The PDK used here is ASAP7 with modified .lib files: the timing, capacitance and power values were changed, while the .lef, .gds and wire RC files are unchanged. All results below are for the modified .lib, and differ from what the original PDK gives.

===== src/rtl/uart_cmd_decoder.sv =====
// Command-frame decoder behind the UART receiver: synchronises RxDone, assembles
// SOF/CMD/ARG/CHK frames, executes motor/light commands and applies the limit interlock.
module uart_cmd_decoder #(
  parameter logic [7:0] SOF         = 8'hA5,
  parameter int         TIMEOUT_CYC = 50000,
  parameter int         CNT_W       = 16
) (
  input  logic       Clk,
  input  logic       Rst_n,
  input  logic       RxDone,
  input  logic [7:0] RxData,
  input  logic       limit1,
  input  logic       limit2,
  output logic [1:0] motor_cmd,
  output logic       light_cmd,
  output logic       frame_ok,
  output logic       frame_err,
  output logic [7:0] err_count,
  output logic [7:0] last_cmd,
  output logic       busy
);

  // state   | meaning
  // IDLE    | waiting for SOF, other bytes dropped silently
  // GET_CMD | expecting CMD byte
  // GET_ARG | expecting ARG byte
  // GET_CHK | expecting CHK byte, checksum decided here
  // EXEC    | apply known command or divert to ERR
  // ERR     | report error, bump saturating counter
  localparam logic [2:0] S_IDLE    = 3'd0;
  localparam logic [2:0] S_GET_CMD = 3'd1;
  localparam logic [2:0] S_GET_ARG = 3'd2;
  localparam logic [2:0] S_GET_CHK = 3'd3;
  localparam logic [2:0] S_EXEC    = 3'd4;
  localparam logic [2:0] S_ERR     = 3'd5;

  localparam logic [CNT_W-1:0] TO_LIM = CNT_W'(TIMEOUT_CYC);

  logic [2:0]       state;
  logic             sync0, sync1, sync2;
  logic             byte_stb;
  logic [CNT_W-1:0] to_cnt;
  logic [7:0]       cmd_q;
  logic [7:0]       arg_q;
  logic             known_cmd;
  logic             limit_any;

  assign known_cmd = (cmd_q == 8'h10) || (cmd_q == 8'h20) || (cmd_q == 8'h30);
  assign limit_any = limit1 | limit2;
  assign busy      = (state != S_IDLE);

  // Strobe is registered so it lands on the third edge after RxDone rises.
  always_ff @(posedge Clk or negedge Rst_n) begin
    if (!Rst_n) begin
      sync0    <= 1'b0;
      sync1    <= 1'b0;
      sync2    <= 1'b0;
      byte_stb <= 1'b0;
    end else begin
      sync0    <= RxDone;
      sync1    <= sync0;
      sync2    <= sync1;
      byte_stb <= sync1 & ~sync2;
    end
  end

  always_ff @(posedge Clk or negedge Rst_n) begin
    if (!Rst_n) begin
      state     <= S_IDLE;
      to_cnt    <= '0;
      cmd_q     <= 8'h00;
      arg_q     <= 8'h00;
      motor_cmd <= 2'b00;
      light_cmd <= 1'b0;
      frame_ok  <= 1'b0;
      frame_err <= 1'b0;
      err_count <= 8'h00;
      last_cmd  <= 8'h00;
    end else begin
      frame_ok  <= 1'b0;
      frame_err <= 1'b0;
      case (state)
        S_IDLE: begin
          to_cnt <= '0;
          if (byte_stb && RxData == SOF) state <= S_GET_CMD;
        end
        S_GET_CMD, S_GET_ARG, S_GET_CHK: begin
          if (byte_stb) begin
            to_cnt <= '0;
            if (state == S_GET_CMD) begin
              cmd_q <= RxData;
              state <= S_GET_ARG;
            end else if (state == S_GET_ARG) begin
              arg_q <= RxData;
              state <= S_GET_CHK;
            end else begin
              state <= (RxData == (cmd_q ^ arg_q)) ? S_EXEC : S_ERR;
            end
          end else if (to_cnt == TO_LIM) begin
            to_cnt <= '0;
            state  <= S_ERR;
          end else begin
            to_cnt <= to_cnt + 1'b1;
          end
        end
        S_EXEC: begin
          if (known_cmd) begin
            case (cmd_q)
              8'h10:   motor_cmd <= arg_q[1:0];
              8'h20:   light_cmd <= arg_q[0];
              default: begin
                motor_cmd <= 2'b00;
                light_cmd <= 1'b0;
              end
            endcase
            frame_ok <= 1'b1;
            last_cmd <= cmd_q;
            state    <= S_IDLE;
          end else begin
            state <= S_ERR;
          end
        end
        S_ERR: begin
          frame_err <= 1'b1;
          if (err_count != 8'hFF) err_count <= err_count + 8'h01;
          state <= S_IDLE;
        end
        default: state <= S_IDLE;
      endcase
      // Interlock has the last word, even over a motor command executing this cycle.
      if (limit_any) motor_cmd <= 2'b00;
    end
  end

endmodule


===== config.mk =====
export PLATFORM = asap7
export DESIGN_NAME = uart_cmd_decoder
export DESIGN_NICKNAME = d
export VERILOG_FILES = /design/src/rtl/uart_cmd_decoder.sv
export SDC_FILE = /design/constraint.sdc
export NUM_CORES = 1
export LEC_CHECK = 0
export BC_NLDM_LIB_FILES = /design/modified/asap7sc7p5t_AO_RVT_FF_nldm_211120.lib /design/modified/asap7sc7p5t_INVBUF_RVT_FF_nldm_220122.lib /design/modified/asap7sc7p5t_OA_RVT_FF_nldm_211120.lib /design/modified/asap7sc7p5t_SIMPLE_RVT_FF_nldm_211120.lib /design/modified/asap7sc7p5t_SEQ_RVT_FF_nldm_220123.lib
export BUFFER_PORTS_ARGS = -buffer_cell BUFx4_ASAP7_75t_R
export CORE_MARGIN = 0.5
export CORE_UTILIZATION = 50
export CORNER = BC
export DETAILED_ROUTE_END_ITERATION = 8
export HOLD_SLACK_MARGIN = 15.0
export MAX_ROUTING_LAYER = M5
export PLACE_DENSITY = 0.82
export SETUP_SLACK_MARGIN = 40.0
export SYNTH_ARGS = -nofsm -noshare
export SYNTH_HDL_FRONTEND = slang
export SYNTH_SLANG_ARGS = --single-unit

===== constraint.sdc =====
# times in ps, capacitances in fF
create_clock -name Clk -period 210 [get_ports Clk]
set_input_delay 10.5 -clock Clk [delete_from_list [all_inputs] [get_ports Clk]]
set_output_delay 10.5 -clock Clk [all_outputs]
set_load 2 [all_outputs]

===== asap7_excerpts/config.mk =====
# Some lines of asap7/config.mk
# A value set with ?= is a default, which the design's own settings replace.
export DONT_USE_CELLS          = *x1p*_ASAP7* *xp*_ASAP7*
export DONT_USE_CELLS          += SDF* ICG*
export MIN_ROUTING_LAYER       ?= M2
export MIN_CLK_ROUTING_LAYER   ?= M4
export MAX_ROUTING_LAYER       ?= M7

===== asap7_excerpts/tech.lef =====
# Some lines of asap7/lef/asap7_tech_1x_201209.lef
LAYER M2
  TYPE ROUTING ;
  DIRECTION HORIZONTAL ;
  WIDTH 0.018 ;
  PITCH 0.045 0.036 ;
END M2
LAYER M3
  TYPE ROUTING ;
  DIRECTION VERTICAL ;
  PITCH 0.036 ;
  WIDTH 0.018 ;
END M3
LAYER M4
  TYPE ROUTING ;
  DIRECTION HORIZONTAL ;
  PITCH 0.048 ;
  WIDTH 0.024 ;
END M4
LAYER M5
  TYPE ROUTING ;
  DIRECTION VERTICAL ;
  PITCH 0.048 ;
  WIDTH 0.024 ;
END M5
LAYER M6
  TYPE ROUTING ;
  DIRECTION HORIZONTAL ;
  PITCH 0.064 ;
  WIDTH 0.032 ;
END M6
LAYER M7
  TYPE ROUTING ;
  DIRECTION VERTICAL ;
  PITCH 0.064 ;
  WIDTH 0.032 ;
  TYPE ROUTING ;
  DIRECTION VERTICAL ;
END M7
# Some lines of asap7/lef/asap7sc7p5t_28_R_1x_220121a.lef
SITE asap7sc7p5t
  CLASS CORE ;
  SIZE 0.054 BY 0.270 ;
END asap7sc7p5t

===== asap7_excerpts/setRC.tcl =====
# Some lines of asap7/setRC.tcl
# Resistance in kohm and capacitance in fF, per um of wire. Final timing uses extracted values instead.
set_layer_rc -layer M2 -resistance 4.62311E-02 -capacitance 1.84542E-01
set_layer_rc -layer M3 -resistance 3.63251E-02 -capacitance 1.53955E-01
set_layer_rc -layer M4 -resistance 2.03083E-02 -capacitance 1.89434E-01
set_layer_rc -layer M5 -resistance 1.93005E-02 -capacitance 1.71593E-01
set_layer_rc -layer M6 -resistance 1.18619E-02 -capacitance 1.76146E-01
set_layer_rc -layer M7 -resistance 1.25311E-02 -capacitance 1.47030E-01
set_wire_rc -signal -resistance 3.23151E-02 -capacitance 1.73323E-01
set_wire_rc -clock -resistance 5.13971E-02 -capacitance 1.44549E-01

===== asap7_excerpts/modified/cells.lib =====
/* modified .lib: these are not the original PDK's values */
/* An excerpt, not the whole library; the values are the modified ones that the flow read. It holds,
   for a selection of cell families, the type with the most total area after synthesis of the first
   run. Some cells of the worst setup path after layout of the first run are included. Some of that
   path's arcs have their delay table, with only the index points near the path's slews and loads.
   Of an arc's conditions, only those that set its delay on the path are kept. Further tables are
   examples, with their first few index points only. All files have the units and conditions of the
   first. Everything else is left out. */
/* /design/modified/asap7sc7p5t_AO_RVT_FF_nldm_211120.lib (modified) */
library (asap7sc7p5t_AO_RVT_FF_nldm_211120) {
  delay_model : table_lookup;
  capacitive_load_unit (1,ff);
  leakage_power_unit : "1pW";
  time_unit : "1ps";
  voltage_unit : "1V";
  input_threshold_pct_fall : 50;
  input_threshold_pct_rise : 50;
  nom_voltage : 0.77;
  output_threshold_pct_fall : 50;
  output_threshold_pct_rise : 50;
  slew_lower_threshold_pct_fall : 10;
  slew_lower_threshold_pct_rise : 10;
  slew_upper_threshold_pct_fall : 90;
  slew_upper_threshold_pct_rise : 90;
  lu_table_template (delay_template_7x7_x1) {
    variable_1 : input_net_transition;
    variable_2 : total_output_net_capacitance;
  }
  cell (AO21x1_ASAP7_75t_R) {
    area : 0.08748;
    leakage_power () {
      value : 200.937;
    }
    pin (Y) {
      direction : output;
      function : "(A1 * A2) + (B)";
    }
    pin (A1) {
      direction : input;
      capacitance : 0.719209;
    }
    pin (A2) {
      direction : input;
      capacitance : 0.735641;
    }
    pin (B) {
      direction : input;
      capacitance : 0.735977;
    }
  }
  cell (AO31x2_ASAP7_75t_R) {
    area : 0.23328;
    pin (Y) {
      direction : output;
      function : "(A1 * A2 * A3) + (B)";
      timing () {
        related_pin : "A3";
        timing_sense : positive_unate;
        timing_type : combinational;
        cell_rise (delay_template_7x7_x1) {
          index_1 ("5, 10, 20");
          index_2 ("1.44, 2.88");
          values ( \
            "18.4363, 21.4003", \
            "19.2711, 22.2284", \
            "20.6639, 23.6344" \
          );
        }
      }
    }
    pin (A1) {
      direction : input;
      capacitance : 1.43447;
    }
    pin (A2) {
      direction : input;
      capacitance : 1.3429;
    }
    pin (A3) {
      direction : input;
      capacitance : 1.33122;
    }
    pin (B) {
      direction : input;
      capacitance : 1.15533;
    }
  }
}
/* /design/modified/asap7sc7p5t_INVBUF_RVT_FF_nldm_220122.lib (modified) */
library (asap7sc7p5t_INVBUF_RVT_FF_nldm_211120) {
  lu_table_template (delay_template_7x7_x1) {
    variable_1 : input_net_transition;
    variable_2 : total_output_net_capacitance;
  }
  cell (BUFx2_ASAP7_75t_R) {
    area : 0.0729;
    leakage_power () {
      value : 209.618;
    }
    pin (Y) {
      direction : output;
      function : "A";
    }
    pin (A) {
      direction : input;
      capacitance : 0.663598;
    }
  }
  cell (BUFx6f_ASAP7_75t_R) {
    area : 0.1458;
    pin (Y) {
      direction : output;
      function : "A";
      timing () {
        related_pin : "A";
        timing_sense : positive_unate;
        timing_type : combinational;
        cell_rise (delay_template_7x7_x1) {
          index_1 ("10, 20, 40");
          index_2 ("5.76, 11.52, 23.04");
          values ( \
            "11.9896, 14.4066, 18.8827", \
            "14.1101, 16.5375, 21.0408", \
            "17.0326, 19.5209, 24.0226" \
          );
        }
      }
    }
    pin (A) {
      direction : input;
      capacitance : 1.53313;
    }
  }
  cell (INVx1_ASAP7_75t_R) {
    area : 0.04374;
    leakage_power () {
      value : 72.7341;
    }
    pin (Y) {
      direction : output;
      function : "!A";
      timing () {
        related_pin : "A";
        timing_sense : negative_unate;
        timing_type : combinational;
        cell_rise (delay_template_7x7_x1) {
          index_1 ("5, 10");
          index_2 ("0.72, 1.44");
          values ( \
            "3.14032, 4.33438", \
            "4.03397, 5.35117" \
          );
        }
      }
    }
    pin (A) {
      direction : input;
      capacitance : 0.74525;
    }
  }
}
/* /design/modified/asap7sc7p5t_OA_RVT_FF_nldm_211120.lib (modified) */
library (asap7sc7p5t_OA_RVT_FF_nldm_211120) {
  lu_table_template (delay_template_7x7_x1) {
    variable_1 : input_net_transition;
    variable_2 : total_output_net_capacitance;
  }
  cell (OA21x2_ASAP7_75t_R) {
    area : 0.10206;
    leakage_power () {
      value : 255.729;
    }
    pin (Y) {
      direction : output;
      function : "(A1 * B) + (A2 * B)";
      timing () {
        related_pin : "B";
        timing_sense : positive_unate;
        timing_type : combinational;
        when : "(A1 * !A2)";
        cell_rise (delay_template_7x7_x1) {
          index_1 ("10, 20, 40");
          index_2 ("1.44, 2.88");
          values ( \
            "14.7393, 16.9317", \
            "16.2812, 18.4705", \
            "18.6732, 20.9196" \
          );
        }
      }
    }
    pin (A1) {
      direction : input;
      capacitance : 0.680193;
    }
    pin (A2) {
      direction : input;
      capacitance : 0.713339;
    }
    pin (B) {
      direction : input;
      capacitance : 0.699953;
    }
  }
}
/* /design/modified/asap7sc7p5t_SIMPLE_RVT_FF_nldm_211120.lib (modified) */
library (asap7sc7p5t_SIMPLE_RVT_FF_nldm_250407) {
  lu_table_template (delay_template_7x7) {
    variable_1 : input_net_transition;
    variable_2 : total_output_net_capacitance;
  }
  power_lut_template (power_template_7x7) {
    variable_1 : input_transition_time;
    variable_2 : total_output_net_capacitance;
  }
  cell (AND2x2_ASAP7_75t_R) {
    area : 0.08748;
    cell_leakage_power : 200.143;
    leakage_power () {
      value : 200.143;
    }
    pin (Y) {
      direction : output;
      function : "(A * B)";
    }
    pin (A) {
      direction : input;
      capacitance : 0.537251;
    }
    pin (B) {
      direction : input;
      capacitance : 0.54816;
    }
  }
  cell (AND5x1_ASAP7_75t_R) {
    area : 0.11664;
    pin (Y) {
      direction : output;
      function : "(A * B * C * D * E)";
      timing () {
        related_pin : "E";
        timing_sense : positive_unate;
        timing_type : combinational;
        cell_rise (delay_template_7x7) {
          index_1 ("5, 10");
          index_2 ("5.76, 11.52");
          values ( \
            "27.685, 37.8694", \
            "28.0942, 38.2776" \
          );
        }
      }
    }
    pin (A) {
      direction : input;
      capacitance : 0.537492;
    }
    pin (B) {
      direction : input;
      capacitance : 0.494987;
    }
    pin (C) {
      direction : input;
      capacitance : 0.493645;
    }
    pin (D) {
      direction : input;
      capacitance : 0.493339;
    }
    pin (E) {
      direction : input;
      capacitance : 0.532385;
    }
  }
  cell (NAND2x1_ASAP7_75t_R) {
    area : 0.08748;
    cell_leakage_power : 91.2785;
    leakage_power () {
      value : 91.2785;
    }
    pin (Y) {
      direction : output;
      function : "(!A) + (!B)";
      timing () {
        related_pin : "A";
        timing_sense : negative_unate;
        timing_type : combinational;
        cell_rise (delay_template_7x7) {
          index_1 ("5, 10, 20");
          index_2 ("0.72, 1.44");
          values ( \
            "6.20395, 7.80576", \
            "7.51518, 9.12656", \
            "9.83544, 11.7527" \
          );
        }
      }
      internal_power () {
        related_pin : "B";
        rise_power (power_template_7x7) {
          index_1 ("5, 10");
          index_2 ("0.72, 1.44, 2.88");
          values ( \
            "0.442876, 0.484207, 0.522024", \
            "0.403929, 0.439788, 0.481497" \
          );
        }
      }
    }
    pin (A) {
      direction : input;
      capacitance : 1.1653;
    }
    pin (B) {
      direction : input;
      capacitance : 1.16699;
    }
  }
  cell (NOR2x1_ASAP7_75t_R) {
    area : 0.08748;
    cell_leakage_power : 69.7268;
    leakage_power () {
      value : 69.7268;
    }
    pin (Y) {
      direction : output;
      function : "(!A * !B)";
      timing () {
        related_pin : "A";
        timing_sense : negative_unate;
        timing_type : combinational;
        cell_rise (delay_template_7x7) {
          index_1 ("5, 10");
          index_2 ("0.72, 1.44");
          values ( \
            "5.76612, 7.3715", \
            "6.80184, 8.45846" \
          );
        }
      }
    }
    pin (A) {
      direction : input;
      capacitance : 1.06765;
    }
    pin (B) {
      direction : input;
      capacitance : 1.08211;
    }
  }
  cell (OR4x1_ASAP7_75t_R) {
    area : 0.10206;
    cell_leakage_power : 175.506;
    leakage_power () {
      value : 175.506;
    }
    pin (Y) {
      direction : output;
      function : "(A) + (B) + (C) + (D)";
      timing () {
        related_pin : "A";
        timing_sense : positive_unate;
        timing_type : combinational;
        cell_rise (delay_template_7x7) {
          index_1 ("5, 10");
          index_2 ("0.72, 1.44");
          values ( \
            "6.84699, 8.26071", \
            "7.8253, 9.24072" \
          );
        }
      }
    }
    pin (A) {
      direction : input;
      capacitance : 0.65693;
    }
    pin (B) {
      direction : input;
      capacitance : 0.613645;
    }
    pin (C) {
      direction : input;
      capacitance : 0.612334;
    }
    pin (D) {
      direction : input;
      capacitance : 0.630443;
    }
  }
  cell (TIEHIx1_ASAP7_75t_R) {
    area : 0.04374;
    cell_leakage_power : 1.1243;
    leakage_power () {
      value : 1.1243;
    }
    pin (H) {
      direction : output;
      function : "1";
    }
  }
  cell (XNOR2x2_ASAP7_75t_R) {
    area : 0.16038;
    cell_leakage_power : 240.809;
    leakage_power () {
      value : 240.809;
    }
    pin (Y) {
      direction : output;
      function : "(A * B) + (!A * !B)";
      timing () {
        related_pin : "A";
        timing_sense : non_unate;
        timing_type : combinational;
        cell_rise (delay_template_7x7) {
          index_1 ("5, 10");
          index_2 ("1.44, 2.88, 5.76");
          values ( \
            "15.1368, 16.792, 19.7637", \
            "15.9802, 17.6394, 20.608" \
          );
        }
      }
      internal_power () {
        related_pin : "B";
        rise_power (power_template_7x7) {
          index_1 ("5, 10");
          index_2 ("1.44, 2.88");
          values ( \
            "1.96033, 1.99126", \
            "1.9416, 1.97069" \
          );
        }
      }
    }
    pin (A) {
      direction : input;
      capacitance : 1.19046;
    }
    pin (B) {
      direction : input;
      capacitance : 1.11577;
    }
  }
}
/* /design/modified/asap7sc7p5t_SEQ_RVT_FF_nldm_220123.lib (modified) */
library (asap7sc7p5t_SEQ_RVT_FF_nldm_220123) {
  lu_table_template (delay_template_7x7) {
    variable_1 : input_net_transition;
    variable_2 : total_output_net_capacitance;
  }
  power_lut_template (passive_power_template_7x1) {
    variable_1 : input_transition_time;
  }
  cell (DFFASRHQNx1_ASAP7_75t_R) {
    area : 0.37908;
    leakage_power () {
      value : 425.196;
    }
    pin (QN) {
      direction : output;
      function : "IQN";
      timing () {
        related_pin : "CLK";
        timing_sense : non_unate;
        timing_type : rising_edge;
        cell_rise (delay_template_7x7) {
          index_1 ("10, 20");
          index_2 ("1.44, 2.88, 5.76");
          values ( \
            "42.841, 48.7901, 58.6596", \
            "45.6034, 51.5519, 61.4245" \
          );
        }
      }
    }
    pin (CLK) {
      direction : input;
      capacitance : 0.472963;
      internal_power () {
        when : "(!D * !RESETN * !SETN * !QN)";
        rise_power (passive_power_template_7x1) {
          index_1 ("5, 10");
          values ( \
            "0.464955, 0.458227" \
          );
        }
      }
    }
    pin (D) {
      direction : input;
      capacitance : 0.586023;
    }
    pin (RESETN) {
      direction : input;
      capacitance : 0.754734;
    }
    pin (SETN) {
      direction : input;
      capacitance : 1.09459;
    }
    ff (IQN,IQNN) {
      clear : "!SETN";
      clocked_on : "CLK";
      next_state : "!D";
      preset : "!RESETN";
    }
  }
}

Results with the modified .lib:
* Yosys cells after proc, flatten, opt, wreduce, memory -nomap -nowiden
Cells that the tools add are included.
** Operators by class
- Add/sub/neg operators :: 2
- Equal/unequal tests :: 15
- Multiplexer cells :: 19
- Bitwise logic cells :: 6
- Reductions and logical operators :: 16
** Operators by type and width (number)
- 2-to-1 mux 16 bit :: 2
- one-hot mux 16 bit (2 select lines) :: 1
- 2-to-1 mux 3 bit :: 6
- adder 16 x 1 -> 16 bit, second input constant :: 1
- equality test 16 bit, second input constant :: 1
- equality test 8 x 6 -> 1 bit, second input constant :: 2
- one-hot mux 3 bit (3 select lines) :: 1
- AND reduction 3 bit :: 3
- adder 8 x 1 -> 8 bit, second input constant :: 1
- equality test 8 x 5 -> 1 bit, second input constant :: 1
- equality test 8 bit :: 1
- equality test 8 bit, second input constant :: 1
- != test 8 bit, second input constant :: 1
- bitwise XOR 8 bit :: 1
- equality test 3 x 2 -> 1 bit, second input constant :: 2
- equality test 3 bit, second input constant :: 2
- 2-to-1 mux 2 bit :: 3
- AND reduction 2 bit :: 3
- nonzero test 2 bit :: 3
- 2-to-1 mux 1 bit :: 4
- != test 2 bit, second input constant :: 2
- one-hot mux 2 bit (2 select lines) :: 1
- AND reduction 4 bit :: 1
- equality test 3 x 1 -> 1 bit, second input constant :: 1
- 10 further kinds :: 13
** Word-level totals
- Register bits after elaboration :: 60
- Input bits :: 13
- Output and inout port bits :: 22
- Word-level logic and storage cells :: 72

* Longest topological paths before layout
Gate-level depths: netlist of the first run.
- Word-level depth :: 7
- Depth in mapped cells :: 7
- Depth with buffers taken out :: 5

* Worst setup path before layout of the first run
OpenSTA, ideal clock, no wires.
- Path kind :: reg-to-reg
- Start :: register to_cnt[1]
- End :: register to_cnt[9]
- Data arrival time :: 152.8 ps
- Path slack :: 42.5 ps
- Stages on the path, launching flop included :: 6
- Clock period less this slack :: 167.5 ps
- Path through :: DFFASRHQNx1 OR3x1 OR4x2 OR5x1 XOR2x2 AND2x2
** On the way
- Word-level cells in the longest chain between the ends :: 4
- Elaborated cells between the ends (all ways) :: 5
** Ends and longest elaborated chain
- start: declaration :: line 42 : logic [CNT_W-1:0] to_cnt;
- start signal: assignment :: line 103 : to_cnt <= to_cnt + 1'b1;
- adder 16 x 1 -> 16 bit or equality test 16 bit (tied branches) :: line 103, 99
- 2-to-1 mux 16 bit (*) :: line 99 : end else if (to_cnt == TO_LIM) begin
- 2-to-1 mux 16 bit (*) :: line 88 : if (byte_stb) begin
- one-hot mux 16 bit (2 select lines) (*) :: line 82 : case (state)
Every way passes the cells marked *; elsewhere a longest branch is shown, timed or not.
A chain may end at the register's enable or synchronous reset.

* Final worst setup path of the first run
- Start :: register to_cnt[11]
- End :: register state[0]
** On the way
- Word-level cells in the longest chain between the ends :: 3
** Ends and longest elaborated chain
- equality test 16 bit :: line 99
- != test 3 bit (no line)
- AND reduction 2 bit (no line)
- end signal: assignment :: line 97 : state <= (RxData == (cmd_q ^ arg_q)) ? S_EXEC : S_ERR;
- end: declaration :: line 39 : logic [2:0] state;
No other way between the ends.

* The excerpt's cells in the synthesized netlist of the first run
** Cells by type
- DFFASRHQNx1 :: number 60, area 22.745 sq um
- XNOR2x2 :: number 21, area 3.368 sq um
- NAND2x1 :: number 26, area 2.274 sq um
- OA21x2 :: number 21, area 2.143 sq um
- INVx1 :: number 42, area 1.837 sq um
- NOR2x1 :: number 12, area 1.050 sq um
- AND2x2 :: number 11, area 0.962 sq um
- OR4x1 :: number 9, area 0.919 sq um
- BUFx2 :: number 7, area 0.510 sq um
- AO21x1 :: number 5, area 0.437 sq um
- AND5x1 :: number 3, area 0.350 sq um
- BUFx6f :: number 2, area 0.292 sq um
- AO31x2 :: number 1, area 0.233 sq um
- TIEHIx1 :: number 1, area 0.044 sq um
- other types (18) :: number 67, area 7.494 sq um
- total :: number 288, area 44.659 sq um

* Worst setup path after layout of the first run, arc by arc
Loads are pin plus wire capacitance. Wire resistance can move a delay away from a plain table lookup.
** Launch
- Path kind :: reg-to-reg
- Launch clock arrival :: 36.8 ps
** Arcs
- DFFASRHQNx1 :: timing arc CLK -> QN, transitions rise -> rise, input wire delay 0.0 ps, input slew 18.7 ps, output load 3.97 fF, cell delay 54.8 ps
- AND2x2 :: timing arc A -> Y, transitions rise -> rise, input wire delay 0.3 ps, input slew 35.4 ps, output load 0.58 fF, cell delay 11.4 ps
- AND5x1 :: timing arc E -> Y, transitions rise -> rise, input wire delay 0.0 ps, input slew 4.1 ps, output load 1.58 fF, cell delay 20.2 ps
- AO31x2 :: timing arc A3 -> Y, transitions rise -> rise, input wire delay 0.2 ps, input slew 10.9 ps, output load 2.58 fF, cell delay 21.7 ps
- BUFx6f :: timing arc A -> Y, transitions rise -> rise, input wire delay 0.2 ps, input slew 15.3 ps, output load 10.74 fF, cell delay 14.2 ps
- AO21x1 :: timing arc A1 -> Y, transitions rise -> rise, input wire delay 1.8 ps, input slew 14.0 ps, output load 0.95 fF, cell delay 16.8 ps
- OA21x2 :: timing arc B -> Y, transitions rise -> rise, input wire delay 0.1 ps, input slew 10.7 ps, output load 0.80 fF, cell delay 13.9 ps
** At the end point
- Data arrival time :: 192.4 ps
- Required time :: 231.6 ps
- Path slack :: 39.3 ps

Results with the modified .lib:
==> summary.txt, run 1 <==
Outcome
  – Status: finished, final reports clean

Worst setup path
  – CP bufs+invs: 1
  – Critical path, cell by cell: AND2x2 -> AND5x1 -> AO31x2 -> BUFx6f -> AO21x1 -> OA21x2
  – Critical path peak fanout: 10
  – R2r startpoint: to_cnt[11]
  – Critical path's top delay family: flip-flops
  – Worst Setup Start Kind: flip-flop
  – Worst path max stage delay: 55 ps
  – CP arrival: 192 ps
  – Crit path max-delay cell type: DFFASRHQNx1
  – CP Launch Point: to_cnt[11]
  – Endpoint type of the worst setup path: flip-flop
  – Critical path type: reg2reg
  – Critical Path RT: 232 ps

STA
  – Fin. Hold Viols: 0
  – Pins over their slew limit: 0
  – Slew @ Worst Pin: 196.6 ps
  – RSZ-0062 raised after global routing: true
  – # setup viols final: 0
  – Setup_tns: 0 ps
  – Crit share post-route: 81.30%
  – Post-route minimum period: 170.7 ps
  – Slew margin rel.: 38.57%
  – Layout Skew: 3.876 ps
  – FMAX: 5.857 GHz

Floorplan
  – Initial Util: 51.78%
  – Die Wd: 10.45 µm
  – Core area: 86.26 µm²
  – Row cnt: 34
  – Die area: 109.2 µm²
  – # IOs: 35
  – Die H: 10.45 µm

Power and ir drop
  – P_leak: 0.06136 µW
  – Peak supply drop: 9546 µV
  – Power density cells: 36180 nW/µm²

GRT
  – Vias in the first global route: 2977
  – Largest net degree at the start of global routing: 61
  – GR Overflow Total: 0
  – Total global-route track usage: 11.77%
  – Global-route wire length before repair: 1.282 mm

Synthesis
  – Syn Std Cell Area: 44.66 µm²
  – Yosys top cell area share: 50.93%
  – Top cells by instance count after synthesis: DFFASRHQNx1, INVx1, NAND2x1, OA21x2, XNOR2x2
  – Ys async rst share: 100.0%
  – Netlist cell types: 32
  – Ys Warns: 1
  – Most common cell in the netlist: DFFASRHQNx1
  – Seq cells post-synth: 60
  – Post-synthesis sequential area ratio: 50.93%
  – Synth Flop Type: DFFASRHQNx1
  – Syn_area_per_cell: 0.1551 µm²
  – Post-synth top area cell: DFFASRHQNx1
  – Mapped Cells: 288
  – Top post-synthesis cells by area: DFFASRHQNx1, XNOR2x2, NAND2x1, OA21x2, INVx1

Clock network
  – CTS tree: built
  – Clk root buf: BUFx2
  – Total CTS buffers: 9
  – Num Clock Sinks: 60
  – CTS Buffer Depth: 2
  – Clock latency at the later pin of the worst-skew pair: 37 ps
  – Max H-tree Level: 3
  – Clk slew on worst S/H paths: 19 ps

Hold path
  – Tightest Hold Check Type: in2async

Drt
  – Pre-antenna DRT Iters: 5
  – Routed M4 length: 57 µm
  – Drt total wl: 751 µm
  – Starting DRT DRC Count: 91
  – Wire per inst: 1.461 µm
  – DRC viols: 0
  – M3 WL: 395 µm
  – DRT antenna net count: 0
  – Vias: 3097
  – DRT M2 WL: 269 µm
  – DR vias/cell: 6.025

Final layout
  – Utilization after layout: 66.95%
  – Antenna Cells: 0
  – Share of layout cells above drive strength 1: 41.03%
  – P&R area growth vs syn: 29.32%
  – Final nets: 454

Placement
  – DP Wirelength: 501.5 µm
  – RD Place Congestion: 0.5680
  – Count of buffers from port buffering: 34

Job
  – Max Cap Violations: 0
## through the flow
stage | instances | setup WS (ps) | instance area (µm²) | hold WS (ps) | total power [µW]
CTS | 509 | 40.15 | 57.31 | 16.93 | 2066
global placement | 443 | 29.00 | 52.15 | 13.77 | 1702
finish | 514 | 39.28 | 57.75 | 13.02 | 2089
global route | 514 | 36.44 | 57.75 | 15.76 | 2140
detailed placement | 443 | 25.70 | 52.15 | 13.90 | 1714
floorplan | 347 | 42.48 | 47.24 | -6.742 | 1604
## report_power, final
part / total (µW) / switching (µW) / internal, µW / leakage, µW
Clock: 282 / 154 / 128 / 0.00215
Sequential: 779 / 121 / 658 / 0.0144
Combinational: 1030 / 347 / 681 / 0.0448
## worst paths after layout
| kind | to | slack, ps | cells after the start |
|---|---|---|---|
| max | state[0] | 39 | 6 |
| min | arg_q[7] | 13 | 4 |
| max reg2reg | state[0] | 39 | 6 |
| min reg2reg | sync1 | 30 | 1 |
| max in group asynchronous | arg_q[1] | 137 | 4 |
| min in group Clk | motor_cmd[0] | 17 | 6 |
## timing repair
action	in CTS	in global routing
setup buffers	7	4
setup endpoints to repair	22	14
resized for setup	1	1
hold buffers	43	1
pin swaps	0	1
endpoints found under the hold margin	79	2
## cell families (layout without fill, tap and decap cells)
family          Yosys count  after routing  synth area share, %
buf+inv                  54            153                6.432
compound gates           48             48                12.18
xor+xnor                 26             26                9.370
other cells               1             60              0.09794
simple gates             99             99                20.99
flops                    60             60                50.93
## metal layers
metal	GRT usage, %	up-vias	share of wire, %
M1	-	1191	-
M2	20.60	1696	36
M3	18.40	176	53
M4	1.877	34	7.6
M5	3.739	0	3.7
M6	-	0	0
M7	-	-	0
## cell usage in the layout (no fill, tap or decap), drive strengths merged, types with 5 or more instances in the layout
cell type  instances
AND2              11
AND3               9
AO21               6
BUF              106
DFFASRHQN         60
INV               47
NAND2             27
NOR2              12
OA21              21
OAI21             12
OR2                5
OR3                9
OR4               10
OR5                7
TIEHI             60
XNOR2             22
## sequential cells by signal, indices dropped and copies added (netlist names), 2 cells and up
| register | flops |
|---|---|
| to_cnt | 16 |
| arg_q | 8 |
| cmd_q | 8 |
| err_count | 8 |
| last_cmd | 8 |
| state | 3 |
| motor_cmd | 2 |
## final cells by class
type | instances | area (µm²)
clock buffers | 12 | 1.079
clock inverters | 4 | 0.2624
fillers | 411 | 28.50
inverters | 43 | 1.895
multi-input cells | 173 | 19.03
flip-flops and latches | 60 | 22.74
well taps | 68 | 1.983
tie cells | 60 | 2.624
repair buffers | 94 | 8.136
## worst reg2reg max path, stage delays in order, from the launching register on
cell,delay (ps)
DFFASRHQNx1,55
AND2x2,12
AND5x1,20
AO31x2,22
BUFx6f,14
AO21x1,19
OA21x2,14
Power figures use the tool's default switching activity.
==> inputs of run 2 (changes only) <==
==> constraint.sdc (replaced) <==
# times in ps, capacitances in fF
create_clock -name Clk -period 160 [get_ports Clk]
set_input_delay 8 -clock Clk [delete_from_list [all_inputs] [get_ports Clk]]
set_output_delay 8 -clock Clk [all_outputs]
set_load 2 [all_outputs]
Results with the modified .lib:
==> summary.txt, run 2 (synthesis results as in run 1) <==
Worst setup path
  – Critical path peak fanout: 3 (-7)
  – Critical path type: reg2reg
  – Crit path max-delay cell type: DFFASRHQNx1
  – Critical path, cell by cell: NAND2x1 -> NAND3x1 -> AO31x2 -> BUFx3 -> AO21x1 -> OA21x2
  – R2r startpoint: state[1]
  – Reg2Reg Depth: 6 (unchanged)
  – Endpoint type of the worst setup path: flip-flop
  – Worst R2R Setup Slack: -0.6 ps (-40 ps)
  – Worst Setup Start Kind: flip-flop
  – Critical path's top delay family: compound AO/OA/AOI/OAI gates
  – Reg2reg end: state[0]
  – Critical Path RT: 185 ps (-47 ps)
  – CP bufs+invs: 1 (unchanged)
  – CP arrival: 185 ps (-7 ps)
  – Worst path max stage delay: 48 ps (-6 ps)

Final layout
  – Multi-input gate area: 20.57 µm² (+8.1%)
  – # fillers: 304 (-26%)
  – Share of layout cells above drive strength 1: 53.86% (+13 points)
  – Final nets: 527 (+16%)
  – Sequential cell area: 22.74 µm² (unchanged)
  – P&R area growth vs syn: 49.17%
  – Finished Cell Area: 66.62 µm² (+15%)
  – Largest reg by FF count: to_cnt
  – Commonest non-fill, non-tap cell in the layout: BUFx3
  – Antenna Cells: 0 (unchanged)
  – Max reg flops: 16 (unchanged)
  – Most frequent cells in the layout: BUFx3, DFFASRHQNx1, TIEHIx1

Power and ir drop
  – P_leak: 0.08685 µW (+42%)
  – Peak supply drop: 15510 µV (+62%)
  – Overall Power: 3204 µW (+53%)
  – Power density cells: 48100 nW/µm² (+33%)

STA
  – Crit share post-route: 100.4% (+19 points)
  – Post-route minimum period: 160.6 ps (-10.16 ps)
  – Slew margin rel.: 41.15% (+2.6 points)
  – Slew @ Worst Pin: 188.3 ps (-8.276 ps)
  – FMAX: 6.228 GHz (+6.3%)
  – Setup WS post-layout: -0.5606 ps (-39.84 ps)
  – Fin. Hold Viols: 0 (unchanged)
  – Setup_tns: -0.5606 ps (-0.5606 ps)
  – Pins over their slew limit: 0 (unchanged)
  – Layout Skew: 3.594 ps (-0.2822 ps)
  – # setup viols final: 1 (+1)
  – RSZ-0062 raised after global routing: true

Job
  – Max Cap Violations: 0 (unchanged)

Drt
  – DRC viols: 0 (unchanged)
  – Starting DRT DRC Count: 60 (-34%)
  – Pre-antenna DRT Iters: 3 (-2)
  – DRT antenna net count: 0 (unchanged)
  – Routed M4 length: 91 µm (+60%)
  – DR vias/cell: 6.150 (+2.1%)
  – DRT M2 WL: 342 µm (+27%)
  – Vias: 3604 (+16%)
  – M3 WL: 616 µm (+56%)
  – Drt total wl: 1.072 mm (+43%)
  – Highest Signal Layer: M5
  – Wire per inst: 1.829 µm (+25%)

Clock network
  – Num Clock Sinks: 60 (unchanged)
  – Clk root buf: BUFx2
  – Max H-tree Level: 3 (unchanged)
  – Total CTS buffers: 9 (unchanged)
  – Clock latency at the later pin of the worst-skew pair: 39 ps (+2 ps)
  – CTS tree: built
  – Clk slew on worst S/H paths: 18 ps (about the same)
  – CTS Buffer Depth: 2 (unchanged)

GRT
  – Largest net degree at the start of global routing: 61 (unchanged)
  – Total global-route track usage: 14.43% (+2.7 points)
  – Global-route wire length before repair: 1.548 mm (+21%)
  – Vias in the first global route: 3352 (+13%)
  – GR Overflow Total: 0 (unchanged)

Floorplan
  – Row cnt: 34 (unchanged)
  – Initial Util: 51.78% (unchanged)
  – # IOs: 35 (unchanged)
  – Die Wd: 10.45 µm (unchanged)
  – Die area: 109.2 µm² (unchanged)
  – Core area: 86.26 µm² (unchanged)
  – Die H: 10.45 µm (unchanged)

Placement
  – Placement Setup Slack: 4.899 ps (-20.80 ps)
  – Count of buffers from port buffering: 34 (unchanged)
  – Placed cell areas: 55.21 µm² (+5.9%)
  – RD Place Congestion: 0.5813 (+2.3%)
  – DP Wirelength: 559.9 µm (+12%)

Outcome
  – Status: finished with violations
  – Failing checks: negative setup slack

Hold path
  – Tightest Hold Check Type: in2async
run 2: per-layer routing:
layer	track usage, %	vias to the layer above
M7	-	-
M6	-	0
M5	2.709	0
M4	2.834	32
M3	24.45	244
M2	24.10	1991
M1	-	1337
run 2: worst max path at each step:
stage / start / cells past startpoint / end / slack, ps
floorplan: to_cnt[1] / 6 / to_cnt[15] / -7
global placement: state[2] / 5 / to_cnt[9] / 7
detailed placement: state[2] / 5 / to_cnt[9] / 5
CTS: state[1] / 5 / busy / 5
finish: state[1] / 6 / state[0] / -0.6
global route: state[0] / 5 / busy / -3
run 2: worst reg2reg max path: cells and delay by family (launching register included):
kind | cells | stage delay, ps
and+or+nand+nor | 2 | 25
DFF | 1 | 48
AOI/OAI and AO/OA | 3 | 59
buffers and inverters | 1 | 14
run 2: metrics by stage:
stage,cells,util (%),hold WS [ps]
floorplan,347,-,-9.242
global placement,476,64.01,11.28
CTS,564,72.94,17.54
detailed placement,476,64.01,11.44
finish,586,77.23,7.113
global route,586,77.23,16.32
run 2: timing repair:
action                     in CTS  in global routing
setup endpoints to repair      60                 67
pin swaps                      20                 35
setup buffers                  21                 21
gates cloned                    5                  1
resized for setup              26                 35
hold endpoints to repair       79                  0
hold buffers                   47                  0
run 2: where the power goes:
| group | switching [µW] | internal [µW] |
|---|---|---|
| combinational | 639 | 1190 |
| sequential | 138 | 863 |
| clock | 209 | 159 |
| total | 987 | 2220 |
run 2: layout make-up:
class / count / share of cell area (%)
sequential: 60 / 34.14
multi-input combinational: 174 / 30.88
timing repair buffer: 165 / 23.05
tie: 60 / 3.940
inverter: 43 / 3.020
tap: 68 / 2.977
clock buffer: 11 / 1.510
clock inverter: 4 / 0.3940
timing repair inverter: 1 / 0.08755
